Note: the PDK is modified. The flow below ran on IHP SG13G2 with a modified .lib file, in which the cells' delays, pin capacitances and power were randomly rescaled. The results are therefore not those of the original IHP SG13G2. The other PDK files (.lef, .gds, wire RC) are unchanged.

--- src/rtl/rca_seq_ctrl.sv ---
// rca_seq_ctrl: sequencer feeding operands to an external 3-bit ripple-carry adder
//   clk/rst                      clock, synchronous active-high reset
//   in_valid/in_ready/in_data    operand words, A then B
//   in_cin                       carry-in, taken with B only
//   chain_en                     in IDLE: reuse previous sum as A, word is B
//   add_a/add_b/add_cin          registered adder operands
//   add_sum/add_cout             adder result (combinational from add_*)
//   res_valid/res_ready/res_data result word {ovf, sum}
//   op_count                     completed result handshakes, wraps
//   Define RCA_SEQ_SAT_EN to saturate to 4'b1111 on carry-out.
module rca_seq_ctrl (
  input  logic       clk,
  input  logic       rst,
  input  logic       in_valid,
  output logic       in_ready,
  input  logic [2:0] in_data,
  input  logic       in_cin,
  input  logic       chain_en,
  output logic [2:0] add_a,
  output logic [2:0] add_b,
  output logic       add_cin,
  input  logic [2:0] add_sum,
  input  logic       add_cout,
  output logic       res_valid,
  input  logic       res_ready,
  output logic [3:0] res_data,
  output logic [7:0] op_count
);
  typedef enum logic [1:0] {IDLE, GOT_A, ADD, OUT} state_t;
  state_t     state, nxt;
  logic [2:0] prev_sum;
  logic [3:0] res_nxt;
  logic       take_a, take_b, done;
  always_ff @(posedge clk) state <= rst ? IDLE : nxt;
  always_comb
    nxt = state == IDLE  ? (in_valid ? (chain_en ? ADD : GOT_A) : IDLE) :
          state == GOT_A ? (in_valid ? ADD : GOT_A) :
          state == ADD   ? OUT :
                           (res_ready ? IDLE : OUT);
  always_comb begin
    in_ready  = state == IDLE || state == GOT_A;
    res_valid = state == OUT;
    take_a    = in_valid && state == IDLE && !chain_en;
    take_b    = in_valid && (state == GOT_A || (state == IDLE && chain_en));
    done      = res_valid && res_ready;
  end
`ifdef RCA_SEQ_SAT_EN
  always_comb res_nxt = add_cout ? 4'b1111 : {1'b0, add_sum};
`else
  always_comb res_nxt = {add_cout, add_sum};
`endif
  always_ff @(posedge clk)
    if (rst) begin
      add_a    <= '0;
      add_b    <= '0;
      add_cin  <= 1'b0;
      res_data <= '0;
      prev_sum <= '0;
      op_count <= '0;
    end else begin
      if (take_a) add_a <= in_data;
      if (take_b) begin
        add_b   <= in_data;
        add_cin <= in_cin;
        if (state == IDLE) add_a <= prev_sum;
      end
      if (state == ADD) res_data <= res_nxt;
      if (done) begin
        op_count <= op_count + 8'd1;
        prev_sum <= res_data[2:0];
      end
    end
endmodule

--- config.mk ---
export PLATFORM = ihp-sg13g2
export DESIGN_NAME = rca_seq_ctrl
export DESIGN_NICKNAME = d
export VERILOG_FILES = /design/src/rtl/rca_seq_ctrl.sv
export SDC_FILE = /design/constraint.sdc
export NUM_CORES = 1
export LEC_CHECK = 0
export BUFFER_PORTS_ARGS = -buffer_cell sg13g2_buf_2
export CAP_MARGIN = 10
export CORE_MARGIN = 35
export CORE_UTILIZATION = 51
export DETAILED_ROUTE_END_ITERATION = 8
export LIB_FILES = /design/modified/sg13g2_stdcell_typ_1p20V_25C.lib
export PLACE_DENSITY = 0.78
export SYNTH_ARGS = -nofsm -noshare
export SYNTH_HDL_FRONTEND = slang
export SYNTH_SLANG_ARGS = --single-unit
--- constraint.sdc ---
create_clock -name clk -period 1.2 [get_ports clk]
set_input_delay 0.24 -clock clk [delete_from_list [all_inputs] [get_ports clk]]
set_output_delay 0.24 -clock clk [all_outputs]
set_load 0.02 [all_outputs]
--- ihp-sg13g2_excerpts/config.mk ---
# Excerpt of ihp-sg13g2/config.mk
# The design's config.mk overrides what is set with ?=.
export DONT_USE_CELLS += \
sg13g2_lgcp_1 \
sg13g2_sighold \
sg13g2_slgcp_1 \
sg13g2_dfrbp_2
export IO_PLACER_V ?= Metal2
export IO_PLACER_H ?= Metal3
export CORE_MARGIN ?= 17.5
export PLACE_DENSITY ?= 0.65
export MIN_ROUTING_LAYER    ?= Metal2
export MAX_ROUTING_LAYER    ?= Metal5
--- ihp-sg13g2_excerpts/tech.lef ---
# Excerpt of ihp-sg13g2/lef/sg13g2_tech.lef
LAYER Metal1
  TYPE ROUTING ;
  DIRECTION HORIZONTAL ;
  PITCH 0.42 ;
  WIDTH 0.16 ;
END Metal1
LAYER Metal2
  TYPE ROUTING ;
  DIRECTION VERTICAL ;
  PITCH 0.48 ;
  WIDTH 0.20 ;
END Metal2
LAYER Metal3
  TYPE ROUTING ;
  DIRECTION HORIZONTAL ;
  PITCH 0.42 ;
  WIDTH 0.20 ;
END Metal3
LAYER Metal4
  TYPE ROUTING ;
  DIRECTION VERTICAL ;
  PITCH 0.48 ;
  WIDTH 0.20 ;
END Metal4
LAYER Metal5
  TYPE ROUTING ;
  DIRECTION HORIZONTAL ;
  PITCH 0.42 ;
  WIDTH 0.20 ;
END Metal5
# Excerpt of ihp-sg13g2/lef/sg13g2_stdcell.lef
SITE CoreSite
  CLASS CORE ;
  SIZE 0.48 BY 3.78 ;
END CoreSite
--- ihp-sg13g2_excerpts/setRC.tcl ---
# Excerpt of ihp-sg13g2/setRC.tcl
# Resistance in kohm and capacitance in pF, per um of wire. Final timing uses extracted values instead.
set_layer_rc -layer Metal2 -resistance 2.53519E-03 -capacitance 1.69121E-04
set_layer_rc -layer Metal3 -resistance 1.54329E-03 -capacitance 1.82832E-04
set_layer_rc -layer Metal4 -resistance 6.31424E-04 -capacitance 1.66454E-04
set_layer_rc -layer Metal5 -resistance 6.84051E-04 -capacitance 8.57431E-05
set_wire_rc -signal -resistance 2.07259E-03 -capacitance 1.73072E-04
set_wire_rc -clock -resistance 2.48603E-03 -capacitance 1.44812E-04
--- ihp-sg13g2_excerpts/modified/cells.lib ---
/* modified .lib (not the original values) */
/* Excerpt of the modified library that the flow read. Cells: for some kinds of gate, the type with
   the most total area after synthesis. It also covers part of the worst setup path after layout.
   Delay tables are given for some arcs of that path, cut to the rows and columns near its slews and
   loads. Further tables are examples, with their first few index points only. Other cells,
   attributes and tables are omitted. */
/* /design/modified/sg13g2_stdcell_typ_1p20V_25C.lib (modified) */
library (sg13g2_stdcell_typ_1p20V_25C) {
  delay_model : table_lookup;
  capacitive_load_unit (1,pf);
  leakage_power_unit : "1pW";
  time_unit : "1ns";
  voltage_unit : "1V";
  input_threshold_pct_fall : 50;
  input_threshold_pct_rise : 50;
  nom_voltage : 1.2;
  output_threshold_pct_fall : 50;
  output_threshold_pct_rise : 50;
  slew_lower_threshold_pct_fall : 20;
  slew_lower_threshold_pct_rise : 20;
  slew_upper_threshold_pct_fall : 80;
  slew_upper_threshold_pct_rise : 80;
  power_lut_template (POWER_7x7ds1) {
    variable_1 : input_transition_time;
    variable_2 : total_output_net_capacitance;
  }
  lu_table_template (TIMING_DELAY_7x7ds1) {
    variable_1 : input_net_transition;
    variable_2 : total_output_net_capacitance;
  }
  power_lut_template (passive_POWER_7x1ds1) {
    variable_1 : input_transition_time;
  }
  cell (sg13g2_a21oi_1) {
    area : 9.072;
    cell_leakage_power : 108.753;
    pin (Y) {
      direction : "output";
      function : "!((A1*A2)+B1)";
      max_capacitance : 0.3;
      timing () {
        related_pin : "A1";
        timing_sense : negative_unate;
        timing_type : combinational;
        cell_rise (TIMING_DELAY_7x7ds1) {
          index_1 ("0.0186, 0.0966");
          index_2 ("0.001, 0.0234, 0.039");
          values ( \
            "0.0469102, 0.178703, 0.268736", \
            "0.0726478, 0.211162, 0.301619" \
          );
        }
      }
      internal_power () {
        related_pin : "B1";
        rise_power (POWER_7x7ds1) {
          index_1 ("0.0186, 0.0966, 0.174");
          index_2 ("0.001, 0.0234");
          values ( \
            "0.00154335, 0.00185128", \
            "0.00150244, 0.00168001", \
            "0.00160842, 0.00162732" \
          );
        }
      }
    }
    pin (A1) {
      direction : "input";
      capacitance : 0.00313448;
    }
    pin (A2) {
      direction : "input";
      capacitance : 0.00317147;
    }
    pin (B1) {
      direction : "input";
      capacitance : 0.00299342;
    }
  }
  cell (sg13g2_and2_1) {
    area : 9.072;
    pin (X) {
      direction : "output";
      function : "(A*B)";
      max_capacitance : 0.3;
      timing () {
        related_pin : "B";
        timing_sense : positive_unate;
        timing_type : combinational;
        cell_rise (TIMING_DELAY_7x7ds1) {
          index_1 ("0.0186, 0.0966, 0.174");
          index_2 ("0.001, 0.0234");
          values ( \
            "0.0708644, 0.139707", \
            "0.101782, 0.171414", \
            "0.12286, 0.19369" \
          );
        }
      }
    }
    pin (A) {
      direction : "input";
      capacitance : 0.00269511;
    }
    pin (B) {
      direction : "input";
      capacitance : 0.00268829;
    }
  }
  cell (sg13g2_and3_1) {
    area : 12.7008;
    cell_leakage_power : 140.796;
    pin (X) {
      direction : "output";
      function : "(A*B*C)";
      max_capacitance : 0.3;
    }
    pin (A) {
      direction : "input";
      capacitance : 0.00268786;
    }
    pin (B) {
      direction : "input";
      capacitance : 0.00266527;
    }
    pin (C) {
      direction : "input";
      capacitance : 0.00267383;
    }
  }
  cell (sg13g2_buf_1) {
    area : 7.2576;
    pin (X) {
      direction : "output";
      function : "A";
      max_capacitance : 0.3;
      timing () {
        related_pin : "A";
        timing_sense : positive_unate;
        timing_type : combinational;
        cell_rise (TIMING_DELAY_7x7ds1) {
          index_1 ("0.0186, 0.0966, 0.174");
          index_2 ("0.0234, 0.039");
          values ( \
            "0.0818736, 0.112813", \
            "0.105952, 0.136941", \
            "0.121253, 0.152184" \
          );
        }
      }
    }
    pin (A) {
      direction : "input";
      capacitance : 0.00174281;
    }
  }
  cell (sg13g2_buf_2) {
    area : 9.072;
    pin (X) {
      direction : "output";
      function : "A";
      max_capacitance : 0.6;
      timing () {
        related_pin : "A";
        timing_sense : positive_unate;
        timing_type : combinational;
        cell_rise (TIMING_DELAY_7x7ds1) {
          index_1 ("0.0186, 0.0966");
          index_2 ("0.001, 0.0468");
          values ( \
            "0.0398085, 0.0896034", \
            "0.066391, 0.116953" \
          );
        }
      }
    }
    pin (A) {
      direction : "input";
      capacitance : 0.00201683;
    }
  }
  cell (sg13g2_buf_8) {
    area : 23.5872;
    cell_leakage_power : 505.664;
    pin (X) {
      direction : "output";
      function : "A";
      max_capacitance : 2.4;
    }
    pin (A) {
      direction : "input";
      capacitance : 0.00659565;
    }
  }
  cell (sg13g2_dfrbpq_1) {
    area : 48.9888;
    cell_leakage_power : 408.413;
    pin (Q) {
      direction : "output";
      function : "IQ";
      max_capacitance : 0.3;
      timing () {
        related_pin : "CLK";
        timing_sense : non_unate;
        timing_type : rising_edge;
        cell_rise (TIMING_DELAY_7x7ds1) {
          index_1 ("0.0186, 0.0966");
          index_2 ("0.001, 0.0234, 0.039");
          values ( \
            "0.203206, 0.288023, 0.344334", \
            "0.252048, 0.337613, 0.394074" \
          );
        }
      }
    }
    pin (CLK) {
      direction : "input";
      capacitance : 0.00274198;
      internal_power () {
        rise_power (passive_POWER_7x1ds1) {
          index_1 ("0.0186, 0.0966");
          values ( \
            "0.00773276, 0.00746235" \
          );
        }
      }
    }
    pin (D) {
      direction : "input";
      capacitance : 0.00140542;
    }
    pin (RESET_B) {
      direction : "input";
      capacitance : 0.00503579;
    }
    ff (IQ,IQN) {
      clear : "RESET_B'";
      clocked_on : "CLK";
      next_state : "D";
    }
  }
  cell (sg13g2_inv_1) {
    area : 5.4432;
    cell_leakage_power : 66.7834;
    pin (Y) {
      direction : "output";
      function : "!(A)";
      max_capacitance : 0.3;
      timing () {
        related_pin : "A";
        timing_sense : negative_unate;
        timing_type : combinational;
        cell_rise (TIMING_DELAY_7x7ds1) {
          index_1 ("0.0186, 0.0966");
          index_2 ("0.001, 0.0234");
          values ( \
            "0.0141896, 0.0585789", \
            "0.027485, 0.0878915" \
          );
        }
      }
    }
    pin (A) {
      direction : "input";
      capacitance : 0.00263805;
    }
  }
  cell (sg13g2_mux2_1) {
    area : 18.144;
    cell_leakage_power : 293.143;
    pin (X) {
      direction : "output";
      function : "(!S*A0)+(S*A1)";
      max_capacitance : 0.3;
      timing () {
        related_pin : "A0";
        timing_sense : positive_unate;
        timing_type : combinational;
        cell_rise (TIMING_DELAY_7x7ds1) {
          index_1 ("0.0186, 0.0966");
          index_2 ("0.001, 0.0234");
          values ( \
            "0.0847611, 0.160528", \
            "0.122863, 0.198986" \
          );
        }
      }
      internal_power () {
        related_pin : "S";
        rise_power (POWER_7x7ds1) {
          index_1 ("0.0186, 0.0966, 0.174");
          index_2 ("0.001, 0.0234, 0.039");
          values ( \
            "0.0058999, 0.00614729, 0.00616517", \
            "0.00584053, 0.00607537, 0.00611333", \
            "0.00582025, 0.00600907, 0.00604911" \
          );
        }
      }
    }
    pin (A0) {
      direction : "input";
      capacitance : 0.00258591;
    }
    pin (A1) {
      direction : "input";
      capacitance : 0.00268269;
    }
    pin (S) {
      direction : "input";
      capacitance : 0.00469679;
    }
  }
  cell (sg13g2_nand2_1) {
    area : 7.2576;
    cell_leakage_power : 52.8096;
    pin (Y) {
      direction : "output";
      function : "!(A*B)";
      max_capacitance : 0.3;
      timing () {
        related_pin : "A";
        timing_sense : negative_unate;
        timing_type : combinational;
        cell_rise (TIMING_DELAY_7x7ds1) {
          index_1 ("0.0186, 0.0966");
          index_2 ("0.001, 0.0234, 0.039");
          values ( \
            "0.0195375, 0.0746999, 0.111883", \
            "0.0375868, 0.111381, 0.14989" \
          );
        }
      }
    }
    pin (A) {
      direction : "input";
      capacitance : 0.00210673;
    }
    pin (B) {
      direction : "input";
      capacitance : 0.00217403;
    }
  }
  cell (sg13g2_nor2_1) {
    area : 7.2576;
    cell_leakage_power : 70.485;
    pin (Y) {
      direction : "output";
      function : "!(A+B)";
      max_capacitance : 0.3;
      timing () {
        related_pin : "A";
        timing_sense : negative_unate;
        timing_type : combinational;
        cell_rise (TIMING_DELAY_7x7ds1) {
          index_1 ("0.0186, 0.0966");
          index_2 ("0.001, 0.0234, 0.039");
          values ( \
            "0.0356557, 0.146979, 0.223292", \
            "0.055769, 0.173434, 0.250003" \
          );
        }
      }
    }
    pin (A) {
      direction : "input";
      capacitance : 0.00237173;
    }
    pin (B) {
      direction : "input";
      capacitance : 0.00227687;
    }
  }
  cell (sg13g2_o21ai_1) {
    area : 9.072;
    cell_leakage_power : 93.7136;
    pin (Y) {
      direction : "output";
      function : "!((A1+A2)*B1)";
      max_capacitance : 0.3;
      timing () {
        related_pin : "A1";
        timing_sense : negative_unate;
        timing_type : combinational;
        cell_rise (TIMING_DELAY_7x7ds1) {
          index_1 ("0.0186, 0.0966");
          index_2 ("0.001, 0.0234");
          values ( \
            "0.0741941, 0.248226", \
            "0.105837, 0.284196" \
          );
        }
      }
    }
    pin (A1) {
      direction : "input";
      capacitance : 0.00320297;
    }
    pin (A2) {
      direction : "input";
      capacitance : 0.00317357;
    }
    pin (B1) {
      direction : "input";
      capacitance : 0.00304915;
    }
  }
  cell (sg13g2_or3_1) {
    area : 12.7008;
    cell_leakage_power : 87.7846;
    pin (X) {
      direction : "output";
      function : "(A+B+C)";
      max_capacitance : 0.3;
      timing () {
        related_pin : "A";
        timing_sense : positive_unate;
        timing_type : combinational;
        cell_rise (TIMING_DELAY_7x7ds1) {
          index_1 ("0.0186, 0.0966, 0.174");
          index_2 ("0.001, 0.0234, 0.039");
          values ( \
            "0.0826322, 0.169212, 0.225161", \
            "0.134966, 0.222051, 0.277948", \
            "0.170546, 0.259028, 0.314877" \
          );
        }
      }
    }
    pin (A) {
      direction : "input";
      capacitance : 0.00186785;
    }
    pin (B) {
      direction : "input";
      capacitance : 0.00181989;
    }
    pin (C) {
      direction : "input";
      capacitance : 0.00173022;
    }
  }
  cell (sg13g2_tiehi) {
    area : 7.2576;
    cell_leakage_power : 37.743;
    pin (L_HI) {
      direction : "output";
      function : "1";
    }
  }
  cell (sg13g2_xnor2_1) {
    area : 14.5152;
    cell_leakage_power : 151.918;
    pin (Y) {
      direction : "output";
      function : "!(A^B)";
      max_capacitance : 0.3;
      timing () {
        related_pin : "A";
        timing_sense : non_unate;
        timing_type : combinational;
        cell_rise (TIMING_DELAY_7x7ds1) {
          index_1 ("0.0186, 0.0966, 0.174");
          index_2 ("0.001, 0.0234, 0.039");
          values ( \
            "0.0505884, 0.173366, 0.257003", \
            "0.0762022, 0.203282, 0.287257", \
            "0.0921139, 0.229121, 0.313822" \
          );
        }
      }
    }
    pin (A) {
      direction : "input";
      capacitance : 0.00404769;
    }
    pin (B) {
      direction : "input";
      capacitance : 0.00366358;
    }
  }
}
(results with the modified .lib)
## Use of the excerpt's cells after synthesis

Cells by type:

| library cell | number | area of all instances (sq um) |
|---|---|---|
| dfrbpq_1 | 24 | 1175.7 |
| a21oi_1 | 19 | 172.4 |
| mux2_1 | 6 | 108.9 |
| o21ai_1 | 10 | 90.7 |
| nand2_1 | 12 | 87.1 |
| nor2_1 | 7 | 50.8 |
| buf_8 | 2 | 47.2 |
| buf_1 | 6 | 43.5 |
| xnor2_1 | 2 | 29.0 |
| or3_1 | 2 | 25.4 |
| inv_1 | 4 | 21.8 |
| and3_1 | 1 | 12.7 |
| and2_1 | 1 | 9.1 |
| tiehi | 1 | 7.3 |
| other types (9) | 29 | 288.5 |
| total | 126 | 2170.0 |

## Slew, load and delay along the final worst setup path

With extracted wires. A load is pins plus wire; the timer also models wire resistance, so a delay can differ from the table's value at that load.

| launch | value |
|---|---|
| path kind | flip-flop to output port |
| launch clock arrival | 0.1324 ns |

Arcs:

| library cell | timing arc | edges | wire delay to the input (ns) | input transition (ns) | fanout | output load (pF) | arc delay (ns) |
|---|---|---|---|---|---|---|---|
| dfrbpq_1 | CLK->Q | rise->rise | 0.0000 | 0.0459 | 4 | 0.0212 | 0.2968 |
| buf_1 | A->X | rise->rise | 0.0006 | 0.1214 | 7 | 0.0247 | 0.1132 |
| buf_1 | A->X | rise->rise | 0.0002 | 0.0761 | 7 | 0.0263 | 0.1054 |
| and2_1 | B->X | rise->rise | 0.0001 | 0.0806 | 1 | 0.0038 | 0.1042 |
| buf_2 | A->X | rise->rise | 0.0000 | 0.0302 | 1 | 0.0240 | 0.0686 |

| end of the path | value |
|---|---|
| arrival time | 0.8218 ns |
| data required time | 0.9600 ns |
| path slack | 0.1382 ns |

(results with the modified .lib)
==> flow_summary.toml <==
[floorplanning]
start_util = 0.5537
dieArea_um2 = 18290
num_io_pins = 34
die_h_um = 135.2
design.core.area_um2 = 3919
die-width_um = 135.2
tap_cells = 0
num_rows = 16

[timing]
hold_viol = 0
setup_viol = 0
rsz0062_at_grt = "no"
min_period_ps = 1062
max_freq_ghz = 0.9418
fin_crit_sh = 0.8848
timing.final.max_slew_violations = 0
clock_skew_ps = 2.756
tightest_slew_ps = 206.7
fin_tns_setup_ps = 0
slew-limit-headroom = 0.9176
drv_fanout = 0

[global_route]
grt_usage = 0.03634
grt_antenna_before_repair = 0
grt_pass1_vias = 1020
grt_max_degree = 9
grt_pass1_wl_um = 7142
globalRouteOverflowTotal = 0

[cts]
cts.clk_slew.worst_paths_ps = 50
cts_setup_buffers = 0
cts_buffers = 5
cts.sinks = 24
htree_levels = 2
cts_tree = "built"
cts_root_buffer = "buf_2"
cts-resized-gates = 0
clk_latency_ps = 130
ctsHoldBuffers = 0
cts_buffer_depth = 2

[finish]
final_cell_mix = "38 x buf_2, 24 x dfrbpq_1, 24 x tiehi"
layout_commonest_cell = "buf_2"
layout-drive-gt1-share = 0.2054
area_delta_synth_final_pct = 21.40
antenna_cells = 0
layout.nets = 200
fin_cells = 185

[power]
ir_drop_mv = 5.648
p_leak_nw = 62.66
power_density_nw_per_um2 = 437.0
finalPower_mw = 1.151

[synthesis]
synth_area_leaders = "dfrbpq_1 54%, a21oi_1 7.9%, mux2_1 5.0%"
synth_area_per_cell_um2 = 17.22
ys_warn_count = 1
ys_types = 23
synth_area_leader_cell = "dfrbpq_1"
syn_area_um2 = 2170
synth_top_cell_area_share = 0.5418
ys_seq_area_frac = 0.5418
ys_seq_elements = 24
syn_inst = 126
ys.flop_type = "dfrbpq_1"

[worst_setup_path]
crit_path_cell_trace = "buf_1 -> buf_1 -> and2_1 -> buf_2"
cp.arrival_ps = 820
crit_family = "flip-flops"
path_common_cell = "buf_1"
start_kind = "flop"
crit_slowest_cell = "dfrbpq_1"
crit_start = "state[0]"
timing.rr.start = "state[0]"
crit_type = "flop to output port"
worstPathMaxFanout = 7
slowest_delay_ps = 300
critical_path_buf_inv_count = 3
endpoint_kind = "output port"
required_ps = 960

[detailed_routing]
drt_iter0_drc = 74
wl_per_cell_um = 25.66
routed_wl_um = 4747
first_pass_iters = 4
vias = 1012
drtAntennaViolNets = 0
vias_per_cell = 5.470
route.detailed.drc = 0

[min_path]
hp-start = "rst"
hp-class = "primary input to flop"

[run]
drv_cap = 0

[status]
status = "finished, final reports clean"

[placed_design]
io_buffers = 33
dp_hpwl_um = 3949
gp_congestion = 0.5091
dpl.cell_count = 180
==> per-stage QoR <==
step / setup slack [ps] / utilization / hold WS [ps] / instance area (µm²)
CTS: 126.3 / 0.6722 / 234.8 / 2635
finish: 138.2 / 0.6722 / 237.1 / 2635
global route: 61.70 / 0.6722 / 224.5 / 2635
floorplan: 273.3 / - / 329.1 / 2337
global placement: 275.5 / 0.6606 / 346.1 / 2589
detailed placement: 218.8 / 0.6606 / 355.1 / 2589
==> flip-flops by register name, summed over array words and instances, names as in the netlist <==
| name | flops |
|---|---|
| res_data | 4 |
| add_cin | 1 |
| add_b | 3 |
| state | 2 |
| prev_sum | 3 |
| op_count | 8 |
| add_a | 3 |
==> Yosys cell counts, types with 4 or more instances <==
cell type and instances:
a21oi_1 19, buf_1 6, dfrbpq_1 24, inv_1 4, mux2_1 6, nand2_1 12, nand2b_1 5, nand3_1 6
nand3b_1 4, nor2_1 7, nor2b_1 5, o21ai_1 10
==> power by group <==
part	total (mW)	internal, mW	switching [mW]
clock	0.237	0.0831	0.154
combinational	0.124	0.0432	0.0811
sequential	0.790	0.779	0.0112
==> layout make-up <==
cell class | count | area, µm²
inverters | 4 | 21.77
tie cells | 24 | 174.2
repair buffers | 39 | 342.9
flip-flops and latches | 24 | 1176
clock buffers | 5 | 45.36
multi-input cells | 89 | 874.5
fillers | 205 | 1285
==> per-layer routing <==
metal | share of wire | track usage | routed length [µm] | vias to the layer above
Metal5 | 0 | 0 | 0 | -
Metal2 | 0.57 | 0.09422 | 2709 | 448
Metal1 | - | - | - | 546
Metal4 | 0.017 | 0 | 81 | 0
Metal3 | 0.41 | 0.05528 | 1956 | 18
==> kinds of logic (layout without fill, tap and decap cells) <==
group	after synthesis	count (layout)	synth area share
AO/OA/AOI/OAI	31	31	0.1321
flip-flops	24	24	0.5418
AND/OR/NAND/NOR	50	50	0.2074
XOR/XNOR	2	2	0.01338
other	1	24	0.003345
buffers and inverters	12	48	0.05184
multiplexers	6	6	0.05017
==> final timing paths <==
kind                      end  slack [ps]  cells past startpoint
setup / recovery    res_valid         140                      4
hold / removal    op_count[3]         240                      2
setup reg to reg  op_count[6]         210                      3
hold reg to reg   prev_sum[2]         370                      2
Power figures use the tool's default switching activity.
